File: src/rtl/wait_event_engine.sv
// rtl/wait_event_engine.sv - single-channel event waiter with timeout, abort and elapsed-cycle report
//
// Purpose:
//   On start, latches a channel select, event mode, compare value and timeout.
//   It then watches the selected channel of wait_signals until the event occurs,
//   the timeout expires, or abort is given.
//
// Ports:
//   clk, rst_n     - clock and asynchronous active-low reset
//   start          - request a wait (sampled only in IDLE)
//   abort          - cancel the wait in progress
//   sel            - channel index to monitor
//   mode           - 00 rising bit0, 01 falling bit0, 10 level equal, 11 any change
//   match_value    - compare value for level mode
//   max_timeout    - timeout in cycles, 0 disables it
//   wait_signals   - flattened channels, channel i at [i*WAIT_WIDTH +: WAIT_WIDTH]
//   busy           - high while waiting
//   done           - one-cycle pulse on event
//   timeout        - one-cycle pulse on expiry
//   err            - one-cycle pulse on start with an out-of-range sel
//   elapsed        - WAIT cycles used by the last completed wait
module wait_event_engine #(
    parameter int WAIT_SIZE     = 5,
    parameter int WAIT_WIDTH    = 1,
    parameter int TIMEOUT_WIDTH = 32,
    parameter int SEL_WIDTH     = 3
) (
    input  logic                            clk,
    input  logic                            rst_n,
    input  logic                            start,
    input  logic                            abort,
    input  logic [SEL_WIDTH-1:0]            sel,
    input  logic [1:0]                      mode,
    input  logic [WAIT_WIDTH-1:0]           match_value,
    input  logic [TIMEOUT_WIDTH-1:0]        max_timeout,
    input  logic [WAIT_SIZE*WAIT_WIDTH-1:0] wait_signals,
    output logic                            busy,
    output logic                            done,
    output logic                            timeout,
    output logic                            err,
    output logic [TIMEOUT_WIDTH-1:0]        elapsed
);

    localparam logic [0:0] ST_IDLE = 1'b0;
    localparam logic [0:0] ST_WAIT = 1'b1;

    localparam logic [TIMEOUT_WIDTH-1:0] CNT_MAX = '1;

    logic [0:0]               state_q, state_d;
    logic [SEL_WIDTH-1:0]     sel_q, sel_d;
    logic [1:0]               mode_q, mode_d;
    logic [WAIT_WIDTH-1:0]    match_q, match_d;
    logic [TIMEOUT_WIDTH-1:0] max_to_q, max_to_d;
    logic [WAIT_WIDTH-1:0]    prev_q, prev_d;
    logic [TIMEOUT_WIDTH-1:0] cnt_q, cnt_d;
    logic [TIMEOUT_WIDTH-1:0] elapsed_q, elapsed_d;
    logic                     done_q, done_d;
    logic                     timeout_q, timeout_d;
    logic                     err_q, err_d;

    // live_chan follows the sel input (used when a wait is accepted);
    // cur_chan follows the latched select (used while waiting).
    logic [WAIT_WIDTH-1:0]    live_chan;
    logic [WAIT_WIDTH-1:0]    cur_chan;
    logic                     sel_valid;

    always_comb begin
        live_chan = '0;
        cur_chan  = '0;
        sel_valid = 1'b0;
        for (int i = 0; i < WAIT_SIZE; i++) begin
            if (sel == SEL_WIDTH'(i)) begin
                live_chan = wait_signals[i*WAIT_WIDTH +: WAIT_WIDTH];
                sel_valid = 1'b1;
            end
            if (sel_q == SEL_WIDTH'(i)) begin
                cur_chan = wait_signals[i*WAIT_WIDTH +: WAIT_WIDTH];
            end
        end
    end

    logic event_hit;

    always_comb begin
        event_hit = 1'b0;
        case (mode_q)
            2'b00:   event_hit = !prev_q[0] && cur_chan[0];
            2'b01:   event_hit = prev_q[0] && !cur_chan[0];
            2'b10:   event_hit = (cur_chan == match_q);
            default: event_hit = (cur_chan != prev_q);
        endcase
    end

    // Saturating increment keeps an untimed wait from wrapping back to zero.
    logic [TIMEOUT_WIDTH-1:0] cnt_next;
    logic                     expire;

    assign cnt_next = (cnt_q == CNT_MAX) ? cnt_q : cnt_q + TIMEOUT_WIDTH'(1);
    assign expire   = (max_to_q != '0) && (cnt_next == max_to_q);

    always_comb begin
        state_d   = state_q;
        sel_d     = sel_q;
        mode_d    = mode_q;
        match_d   = match_q;
        max_to_d  = max_to_q;
        prev_d    = prev_q;
        cnt_d     = cnt_q;
        elapsed_d = elapsed_q;
        done_d    = 1'b0;
        timeout_d = 1'b0;
        err_d     = 1'b0;

        case (state_q)
            ST_IDLE: begin
                if (start) begin
                    if (sel_valid) begin
                        sel_d    = sel;
                        mode_d   = mode;
                        match_d  = match_value;
                        max_to_d = max_timeout;
                        prev_d   = live_chan;
                        cnt_d    = '0;
                        state_d  = ST_WAIT;
                    end else begin
                        err_d = 1'b1;
                    end
                end
            end
            ST_WAIT: begin
                prev_d = cur_chan;
                // Priority: abort, then event, then expiry.
                if (abort) begin
                    state_d = ST_IDLE;
                end else if (event_hit) begin
                    done_d    = 1'b1;
                    elapsed_d = cnt_next;
                    state_d   = ST_IDLE;
                end else if (expire) begin
                    timeout_d = 1'b1;
                    elapsed_d = max_to_q;
                    state_d   = ST_IDLE;
                end else begin
                    cnt_d = cnt_next;
                end
            end
            default: state_d = ST_IDLE;
        endcase
    end

    always_ff @(posedge clk or negedge rst_n) begin
        if (!rst_n) begin
            state_q   <= ST_IDLE;
            sel_q     <= '0;
            mode_q    <= '0;
            match_q   <= '0;
            max_to_q  <= '0;
            prev_q    <= '0;
            cnt_q     <= '0;
            elapsed_q <= '0;
            done_q    <= 1'b0;
            timeout_q <= 1'b0;
            err_q     <= 1'b0;
        end else begin
            state_q   <= state_d;
            sel_q     <= sel_d;
            mode_q    <= mode_d;
            match_q   <= match_d;
            max_to_q  <= max_to_d;
            prev_q    <= prev_d;
            cnt_q     <= cnt_d;
            elapsed_q <= elapsed_d;
            done_q    <= done_d;
            timeout_q <= timeout_d;
            err_q     <= err_d;
        end
    end

    assign busy    = (state_q == ST_WAIT);
    assign done    = done_q;
    assign timeout = timeout_q;
    assign err     = err_q;
    assign elapsed = elapsed_q;

endmodule

File: config.mk
export PLATFORM = asap7
export DESIGN_NAME = wait_event_engine
export DESIGN_NICKNAME = d
export VERILOG_FILES = /design/src/rtl/wait_event_engine.sv
export SDC_FILE = /design/constraint.sdc
export NUM_CORES = 1
export LEC_CHECK = 0
export BUFFER_PORTS_ARGS = -buffer_cell BUFx2_ASAP7_75t_R
export CAP_MARGIN = 20
export CORE_ASPECT_RATIO = 1.2
export CORE_UTILIZATION = 40
export CORNER = BC
export DETAILED_ROUTE_END_ITERATION = 10
export GPL_TIMING_DRIVEN = 0
export PLACE_DENSITY = 0.7
export SYNTH_ARGS = -nofsm -noshare
export SYNTH_HDL_FRONTEND = slang
export SYNTH_SLANG_ARGS = --single-unit
File: constraint.sdc
# times in ps, capacitances in fF
create_clock -name clk -period 1070 [get_ports clk]
set_clock_uncertainty 20 [all_clocks]
set_input_delay 214 -clock clk [delete_from_list [all_inputs] [get_ports clk]]
set_output_delay 214 -clock clk [all_outputs]
set_load 2 [all_outputs]
# Yosys cells after proc, flatten, opt, wreduce, memory -nomap -nowiden
# Cells that the tools add are included.
# Widths: inputs -> output; s select.
# word_totals
ff_bits	107
word_cells	91
# classes
n_addsub	1
eq_ne	19
muxes	44
bitwise	2
n_reduce_logical	14
# ops
operator	count
$mux 32	8
$pmux 32 s2	1
$add 32x1->32 const B	1
$eq 32x32->1	1
$eq 32x32->1 const B	1
$mux 1	32
$reduce_bool 32->1	1
$eq 3x2->1 const B	4
$ne 2x2->1 const B	5
$eq 3x1->1 const B	2
$eq 3x3->1 const B	2
$logic_not 3->1	2
$reduce_and 3->1	2
$reduce_and 5->1	1
$pmux 1 s2	2
$logic_and 1x1->1	3
$pmux 1 s3	1
$eq 2x1->1 const B	1
$eq 2x2->1 const B	1
$logic_not 1->1	2
$logic_not 2->1	1
$not 1->1	2
$reduce_and 2->1	1
$reduce_bool 2->1	1
2 further kinds	2

# Depth between registers and ports, before layout
# Gate-level depths: netlist (run 1).
# logic_depth
depth_word	12
ltp_mapped	15
depth_no_buf	10

# Worst setup path after synthesis (run 1)
# OpenSTA, ideal clock, no wires.
# synth_timing
path_type	input port to flip-flop
start	input wait_signals[2]
end	register cnt_q[3]
setup_ps	15.5
arrival_time_ps	452.3
slack_ps	582.1
cell_stages	13
cell_sequence	NAND2x1 OA211x2 NOR2x1 AO21x1 BUFx2 OR2x2 AO32x1 NAND2x1 BUFx2 OA21x2 NAND2x1 BUFx2 OAI21x1
# synth_via
elab_chain_cells	8
# synth_rtl
element	line_no	source
start, declared	36	input logic [WAIT_SIZE*WAIT_WIDTH-1:0] wait_signals,
$mux 1 (*) (3 in series)	76	if (sel_q == SEL_WIDTH'(i)) begin
$logic_not 1->1	88	2'b01: event_hit = prev_q[0] && !cur_chan[0];
$logic_and 1x1->1	88	
$pmux 1 s3 (*)	86	case (mode_q)
$ne 2x2->1 (no line) (*)	-	
$reduce_and 5->1 (no line) (*)	-	
end signal, assigned	171	cnt_q <= cnt_d;
end, declared	55	logic [TIMEOUT_WIDTH-1:0] cnt_q, cnt_d;
# Mark *: on every way between the ends. The rest lies on a longest branch, timed or not.
# A chain may end at the register's enable or synchronous reset.

# Worst setup path in the final report (run 1)
# layout_timing
start	input wait_signals[2]
end	register cnt_q[16]
# Same word-level chain as after synthesis.

==> out/metrics.cfg, run 1 <==
[outcome]
status=completed

[logic_synthesis]
synth_seq_area_share_pct=37.5
yosysWarnings=1
avgSynthCellArea_um2=0.139
synthFlopType=DFFASRHQNx1
async_flop_share_pct=100
ys_ff_latch=107
synthCells=779
syn_area_um2=108
synth_cell_types=42

[placement]
place_hpwl_mm=2.21
io_buffers=82
place_congestion=0.630

[clock_tree]
clock-root-buffer=BUFx4
insertion_delay_ps=55
cts_buffers=9
clk_pin_slew_ps=24
cts_buffer_depth=2
cts.repair.resized=0
cts_sinks=107
postCtsHoldBufs=0
cts_setup_buffers=0
cts_tree=built
cts-htree-levels=3

[die]
initial_core_util_pct=40.6
placeableCoreArea_um2=267
dieWidth_um=17.0
die_h_um=20.0
ioPinCount=83
die_area_um2=340
rows=66

[global_routing]
grt_pass1_vias=7409
grt_pass1_wl_mm=4.19
grt_usage_pct=9.81
grt-ovfl-total=0
grt_max_degree=40

[setup_path]
crit_start=wait_signals[2]
worstSetupEndpointType=flop
setup.worst_path.class=in2reg
crit_path_start_kind=input port
slowest_delay_ps=35
reg2reg_from=cnt_q[3]
crit_slowest_cell=BUFx2
worstPathCellList=BUFx2 -> NAND2x1 -> OA211x2 -> NOR2x1 -> AO21x1 -> BUFx2 -> OR2x2 -> AO32x1 -> NAND2x1 -> BUFx2 -> OA21x2 -> NAND2x1 -> BUFx2 -> OAI21x1
cp.arrival_ps=499
path_delay_family=compound AO/OA/AOI/OAI gates
path_max_fanout=10
cp_num_buf_inv=4
crit_required_ps=1088
cpMostUsedCell=BUFx2

[routing]
drc_errors=0
dr_wl_m3_mm=1.43
initialDrtViolationCount=189
ant_nets=0
m2Wirelength_um=948
vias=8381
wirelength_mm=2.77
wl_m4_um=308
avgViaCountPerCell=7.50
top_layer_used=M6
wl_per_cell_um=2.48
drtPass1Iterations=4

[sta]
slew_viol_final=0
worst-slew-pin-transition_ps=131
fin_crit_sh_pct=44.9
fmax_ghz=2.08
grt_setup_unrepaired=false
fin_crit_ps=481
hold_viol_final=0
slew_headroom_pct=59.1
setup_tns_ps=0
setup_viol=0

[pwr]
p_per_area_nw_per_um2=7390
p_sw_uw=416
p_int_uw=514
seqPwrFrac_pct=32.2
p_comb_share_pct=58.1
p_leak_nw=64.0
ir_worst_vdd_uv=3140
netSwitchingFraction_pct=44.7
pwr-share-clk_pct=9.7

[layout]
final_common_cell=BUFx2
drive_above_1_share_pct=31.3
utilization_pct=47.2
final_cell_mix=BUFx2 (129), DFFASRHQNx1 (107), TIEHIx1 (107)
diodes=0
areaGrowthSynthToFinish_pct=16.4
fin_nets=1027

[worst_hold_path]
min_from=elapsed[20]
hold_path_class=reg2reg

[run]
cap_violations=0

-- cell families after synthesis --
kind of cell	Yosys count	share of synthesized area [%]
other cells	1	0.0404
flops	107	37.5
xor+xnor	34	5.04
simple gates	249	21.9
compound gates	248	27.2
buf+inv	140	8.24
-- cell type report --
class,instances,area [um^2]
fillers,1379,141
flip-flops and latches,107,40.6
plain buffers,66,5.67
clock inverters,6,1.49
well taps,132,3.85
tie cells,107,4.68
inverters,74,3.24
multi-input cells,531,58.6
repair buffers,84,6.62
clock buffers,10,1.09
-- per-stage QoR --
step	setup slack (ps)	std cells	hold WS [ps]	power, mW	area, um^2
after global placement	541	1099	19.4	0.834	123
after detailed placement	538	1101	19.5	0.839	123
after global routing	582	1117	21.0	0.959	126
after CTS	592	1117	20.0	0.926	126
after floorplan	582	885	18.0	0.730	113
final	589	1117	19.7	0.930	126
-- registers in the layout, summed over array words and instances (netlist names) --
name	cells
prev_q	1
busy	1
mode_q	2
match_q	1
max_to_q	32
sel_q	3
timeout	1
done	1
err	1
cnt_q	32
elapsed	32
-- Yosys cell counts (10+ instances only) --
| cell | n | share of area (%) |
|---|---|---|
| OAI21x1 | 35 | 3.8 |
| OR3x1 | 19 | 1.5 |
| AND3x1 | 27 | 2.2 |
| OR2x2 | 16 | 1.3 |
| XOR2x2 | 17 | 2.5 |
| XNOR2x2 | 17 | 2.5 |
| BUFx2 | 47 | 3.2 |
| AND4x1 | 17 | 1.6 |
| NAND2x1 | 34 | 2.8 |
| AO22x1 | 11 | 1.3 |
| OA21x2 | 11 | 1.0 |
| AOI21x1 | 30 | 3.2 |
| OR4x1 | 32 | 3.0 |
| AOI221x1 | 16 | 3.0 |
| OA211x2 | 33 | 3.6 |
| NOR2x1 | 51 | 4.1 |
| INVx1 | 74 | 3.0 |
| AO21x1 | 82 | 6.6 |
| DFFASRHQNx1 | 107 | 38 |
| AO221x1 | 10 | 1.3 |
| AND2x2 | 33 | 2.7 |
-- power by group through the flow --
stage               sequential [mW]  combinational (mW)  clock (mW)
floorplan                     0.287               0.443           0
global placement              0.303               0.531           0
detailed placement            0.303               0.537           0
CTS                           0.299               0.537      0.0907
global route                  0.304               0.560      0.0952
finish                        0.300               0.540      0.0902
-- metal layers --
| metal | track usage [%] | up-vias |
|---|---|---|
| M1 | - | 3050 |
| M2 | 22.3 | 4698 |
| M3 | 20.6 | 562 |
| M4 | 2.21 | 66 |
| M5 | 2.47 | 5 |
| M6 | 0 | 0 |
| M7 | 0 | - |
-- worst paths after layout --
kind                            depth (start not counted)           to  slack (ps)
worst max-delay path                                   14    cnt_q[16]         589
worst min-delay path                                    1  elapsed[20]          20
worst max register to register                         12    cnt_q[16]         620
worst min register to register                          1  elapsed[20]          20
max in group asynchronous                               2    cnt_q[26]         786
min in group asynchronous                               1   elapsed[6]         161
No activity file was read; power rests on OpenSTA's default activity.
==> inputs of run 2 (changes only) <==
--- a/config.mk
+++ b/config.mk
@@ -12,7 +12,7 @@
 export CORNER = BC
 export DETAILED_ROUTE_END_ITERATION = 10
 export GPL_TIMING_DRIVEN = 0
-export PLACE_DENSITY = 0.7
+export PLACE_DENSITY = 0.72
 export SYNTH_ARGS = -nofsm -noshare
 export SYNTH_HDL_FRONTEND = slang
 export SYNTH_SLANG_ARGS = --single-unit
==> constraint.sdc (replaced) <==
# times in ps, capacitances in fF
create_clock -name clk -period 392 [get_ports clk]
set_clock_uncertainty 20 [all_clocks]
set_input_delay 78.4 -clock clk [delete_from_list [all_inputs] [get_ports clk]]
set_output_delay 78.4 -clock clk [all_outputs]
set_load 2 [all_outputs]
==> run 2 against run 1 <==
  * Sequential power grew to 2.7 times the previous value
  * Core utilization grew 2.3 points
  * Sequential cell count did not move
  * Highest routed layer unchanged
  * The run now ends with setup timing unresolved
  * Cell area is 4.8% higher
  * Hold slack worse by 5.4 ps
==> out/metrics.cfg, run 2 (synthesized netlist as in run 1, its figures left out) <==
[clock_tree]
cts_buffers=9
insertion_delay_ps=54
cts_sinks=107
clk_pin_slew_ps=27
cts_tree=built
cts_buffer_depth=2
cts-htree-levels=3
clock-root-buffer=BUFx4

[setup_path]
crit_required_ps=411
crit_start=cnt_q[4]
reg2reg_from=cnt_q[4]
worstSetupEndpoint=elapsed[7]
setup.worst_path.class=reg2reg
rr_endpoint=elapsed[7]
worstSetupEndpointType=flop
crit_path_start_kind=flop
r2r_setup_slack_ps=-14
path_max_fanout=7
ff2ff_path_depth=15
cp.arrival_ps=425

[placement]
pre_cts_ws_ps=-37.7
place_hpwl_mm=2.17
placed_cell_area_um2=123
io_buffers=82
place_congestion=0.622

[outcome]
violations=setup timing
status=complete, but fails checks

[layout]
fin_nets=1074
ff_latch_area_um2=40.6
drive_above_1_share_pct=36.1
areaGrowthSynthToFinish_pct=21.9
final_cell_area_um2=132
final_cell_mix=BUFx2 (122), DFFASRHQNx1 (107), TIEHIx1 (107)
fillers=1342
final_common_cell=BUFx2
diodes=0
multi_input_area_um2=59.1

[pwr]
seqPwrFrac_pct=31.1
p_sw_mw=1.15
pwr-share-clk_pct=8.9
netSwitchingFraction_pct=44.0
p_leak_nw=73.6
p_comb_share_pct=60.0
p_per_area_nw_per_um2=19800
ir_worst_vdd_uv=7350
p_int_mw=1.46

[die]
rows=66
die_h_um=20.0
placeableCoreArea_um2=267
ioPinCount=83
initial_core_util_pct=40.6
die_area_um2=340
dieWidth_um=17.0

[global_routing]
grt_pass1_wl_mm=4.30
grt_usage_pct=10.1
grt_max_degree=41
grt_pass1_vias=7810
grt-ovfl-total=0

[sta]
fin_hold_ws_ps=14.2
fin_crit_sh_pct=104
worst-slew-pin-transition_ps=122
slew_viol_final=0
fmax_ghz=2.46
fin_crit_ps=406
hold_viol_final=0
grt_setup_unrepaired=true
setup_tns_ps=-602
slew_headroom_pct=61.8
setup_viol=64
worst_slack_ps=-13.9

[routing]
wl_per_cell_um=2.46
top_layer_used=M6
wl_m4_um=353
drc_errors=0
ant_nets=0
vias=8727
initialDrtViolationCount=195
drtPass1Iterations=4
wirelength_mm=2.87
m2Wirelength_um=930
dr_wl_m3_mm=1.48
avgViaCountPerCell=7.50

[worst_hold_path]
hold_path_class=in2reg

[run]
cap_violations=0

[run 2: cell count changes in the layout (fill, tap and decap cells not counted), moves of 5 or more]
cell / previous run / this run
AO22x1: 11 / 2
AO22x2: 1 / 10
BUFx12f: 0 / 5
BUFx2: 129 / 122
BUFx3: 8 / 44
BUFx6f: 9 / 21
[run 2: power by group through the flow]
stage               clock, mW  combinational, mW  sequential [mW]
floorplan                   0               1.21            0.785
global route            0.245               1.62            0.823
finish                  0.232               1.57            0.813
CTS                     0.235               1.56            0.810
global placement            0               1.45            0.827
detailed placement          0               1.46            0.827
[run 2: layout make-up]
class	instances	share of cell area, %
flip-flops and latches	107	30.8
repair buffers	133	8.83
clock inverters	6	1.01
multi-input cells	531	44.8
well taps	132	2.92
tie cells	107	3.55
clock buffers	10	0.752
plain buffers	64	4.92
inverters	74	2.45
[run 2: timing repair]
action,in CTS,in global routing
resized for setup,54,10
hold buffers,0,0
gates cloned,8,1
endpoints found under the setup margin,66,66
setup buffers,31,9
pin swaps,17,9
endpoints found under the hold margin,0,0
[run 2: routing by layer]
| layer | track usage (%) | up-vias |
|---|---|---|
| M6 | 0 | 0 |
| M2 | 21.9 | 4799 |
| M1 | - | 3144 |
| M3 | 21.5 | 688 |
| M4 | 2.71 | 94 |
| M5 | 2.94 | 2 |
| M7 | 0 | - |
[run 2: worst min path at each step]
| stage | endpoint | depth (start not counted) | slack, ps | start |
|---|---|---|---|---|
| detailed placement | elapsed[29] | 1 | 20 | elapsed[29] |
| CTS | max_to_q[7] | 2 | 14 | max_timeout[7] |
| finish | mode_q[0] | 2 | 14 | mode[0] |
| global route | mode_q[1] | 2 | 11 | mode[1] |
| floorplan | elapsed[12] | 1 | 18 | elapsed[12] |
| global placement | elapsed[3] | 1 | 19 | elapsed[3] |
[run 2: metrics by stage]
stage | total power [mW] | instances | utilization [%]
after floorplan | 2.00 | 885 | -
after global placement | 2.27 | 1099 | 46.1
after detailed placement | 2.29 | 1101 | 46.3
after CTS | 2.60 | 1155 | 49.1
after global routing | 2.69 | 1164 | 49.5
final | 2.61 | 1164 | 49.5
[run 2: critical path, cell delays in order (launching register included)]
cell and delay (ps):
DFFASRHQNx1 45, BUFx6f 16, OR5x2 38, OR3x1 25, BUFx6f 16, OR3x1 19, BUFx3 18, AO22x2 24
XOR2x2 24, AND4x1 21, AND5x1 30, AND4x2 32, OAI21x1 11, BUFx6f 20, BUFx6f 16, AOI221x1 12
==> inputs of run 3 (changes only) <==
--- a/config.mk
+++ b/config.mk
@@ -8,11 +8,11 @@
 export BUFFER_PORTS_ARGS = -buffer_cell BUFx2_ASAP7_75t_R
 export CAP_MARGIN = 20
 export CORE_ASPECT_RATIO = 1.2
-export CORE_UTILIZATION = 40
+export CORE_UTILIZATION = 38
 export CORNER = BC
 export DETAILED_ROUTE_END_ITERATION = 10
 export GPL_TIMING_DRIVEN = 0
-export PLACE_DENSITY = 0.72
+export PLACE_DENSITY = 0.69
 export SYNTH_ARGS = -nofsm -noshare
 export SYNTH_HDL_FRONTEND = slang
 export SYNTH_SLANG_ARGS = --single-unit
==> run 3 against run 2 <==
  * Setup slack better by 4.9 ps
  * Register-to-register slack better by 5 ps
  * Combinational power is essentially flat
  * The flow still finishes with violations (setup timing)
  * Sequential share of layout area rose by 0.079 points
==> out/metrics.cfg, run 3 (synthesized netlist as in run 1, its figures left out) <==
[setup_path]
crit_slowest_cell=DFFASRHQNx1
cpMostUsedCell=AND4x1
worstSetupEndpointType=flop
cp_num_buf_inv=3
setup.worst_path.class=reg2reg
crit_required_ps=411
path_max_fanout=8
slowest_delay_ps=52
crit_path_start_kind=flop
cp.arrival_ps=420
path_delay_family=simple AND/OR/NAND/NOR gates
worstPathCellList=OR5x2 -> OR3x2 -> BUFx6f -> BUFx3 -> OAI21x1 -> AO22x2 -> XOR2x2 -> AND4x1 -> AND5x2 -> AND4x1 -> BUFx6f -> OR5x1 -> AND4x1

[layout]
fin_nets=1075
fillers=1429
diodes=0
areaGrowthSynthToFinish_pct=21.6
final_common_cell=BUFx2
ff_latch_area_um2=40.6
final_cell_mix=BUFx2 (119), DFFASRHQNx1 (107), TIEHIx1 (107)
multi_input_area_um2=59.3
utilization_pct=46.7
drive_above_1_share_pct=36.2

[routing]
avgViaCountPerCell=7.48
drtPass1Iterations=4
drc_errors=0
vias=8732
ant_nets=0
wl_per_cell_um=2.49
initialDrtViolationCount=252
wirelength_mm=2.91

[global_routing]
use_m2_pct=21.7
grt_pass1_wl_mm=4.34
grt_max_degree=39
grt_pass1_vias=7801
grt-ovfl-total=0
grtUsagem4_pct=2.27
grt_usage_pct=9.83
busiest_layer=M2
m3_usage_pct=21.0

[pwr]
p_per_area_nw_per_um2=19800
ir_worst_vdd_uv=6290
p_leak_nw=72.5

[sta]
grt_setup_unrepaired=true
fmax_ghz=2.49
slew_headroom_pct=81.3
setup_tns_ps=-286
hold_viol_final=0
slew_viol_final=0
fin_crit_ps=401
worst-slew-pin-transition_ps=59.9
worst_slack_ps=-9.02
fin_crit_sh_pct=102
setup_viol=64
fin_hold_ws_ps=12.8

[run]
cap_violations=0

[clock_tree]
cts_tree=built
clk_pin_slew_ps=25
cts_sinks=107
insertion_delay_ps=55
postCtsHoldBufs=0
cts_buffers=9
clock-root-buffer=BUFx4
cts_buffer_depth=2
cts-htree-levels=3

[die]
rows=68
initial_core_util_pct=38.4
ioPinCount=83
die_area_um2=356
die_h_um=20.5
dieWidth_um=17.4
placeableCoreArea_um2=282

[outcome]
violations=setup timing
status=complete, but fails checks

[placement]
place_hpwl_mm=2.22
io_buffers=82
place_congestion=0.627

[worst_hold_path]
hold_path_class=in2async

==> run 3: area by class of cell <==
| cell class | instances | share of cell area [%] |
|---|---|---|
| timing repair buffer | 135 | 8.90 |
| clock inverter | 6 | 0.765 |
| tie | 107 | 3.56 |
| inverter | 74 | 2.46 |
| sequential | 107 | 30.8 |
| tap | 136 | 3.01 |
| multi-input combinational | 531 | 45.1 |
| buffer | 63 | 4.68 |
| clock buffer | 9 | 0.698 |
==> run 3: per-stage QoR <==
| step | total power, mW | area (um^2) | worst slack, ps | cells |
|---|---|---|---|---|
| floorplan | 2.00 | 113 | -7.34 | 885 |
| global placement | 2.28 | 123 | -33.8 | 1103 |
| detailed placement | 2.29 | 124 | -35.4 | 1106 |
| CTS | 2.58 | 130 | -11.9 | 1157 |
| global route | 2.68 | 132 | -11.0 | 1168 |
| finish | 2.60 | 132 | -9.02 | 1168 |
==> run 3: timing repair <==
action,CTS,global route
setup buffers,31,13
cloned,6,0
resized for setup,44,8
pin swaps,17,16
setup endpoints to repair,66,66
==> run 3: final timing paths <==
check,from,to,slack (ps),cells after the start
worst max-delay path,cnt_q[1],cnt_q[7],-9,13
worst min-delay path,rst_n,cnt_q[14],13,2
worst max register to register,cnt_q[1],cnt_q[7],-9,13
worst min register to register,elapsed[23],elapsed[23],20,1
max in group asynchronous,rst_n,elapsed[11],281,3
min in group clk,mode[0],mode_q[0],13,2
==> run 3: worst register-to-register path: cells and delay by family, from the launching register on <==
family,cells,stage delay [ps]
and+or+nand+nor,7,208
DFF,1,52
buffers and inverters,3,51
AOI/OAI and AO/OA,2,30
xor gates and xnor gates,1,28
==> run 3: metal layers <==
metal / wire length [um] / vias to the layer above / part of all wire (%)
M7: 0 / - / 0
M3: 1490 / 660 / 51
M6: 0 / 0 / 0
M1: - / 3145 / -
M4: 333 / 96 / 11
M2: 971 / 4831 / 33
M5: 109 / 0 / 3.8
==> run 3: where the power goes <==
| group | switching (mW) | internal (mW) | leakage, nW | total [mW] |
|---|---|---|---|---|
| Combinational | 0.793 | 0.773 | 59.1 | 1.57 |
| Sequential | 0.203 | 0.611 | 12.2 | 0.813 |
| Clock | 0.152 | 0.0676 | 1.14 | 0.220 |
| Total | 1.15 | 1.45 | 72.5 | 2.60 |
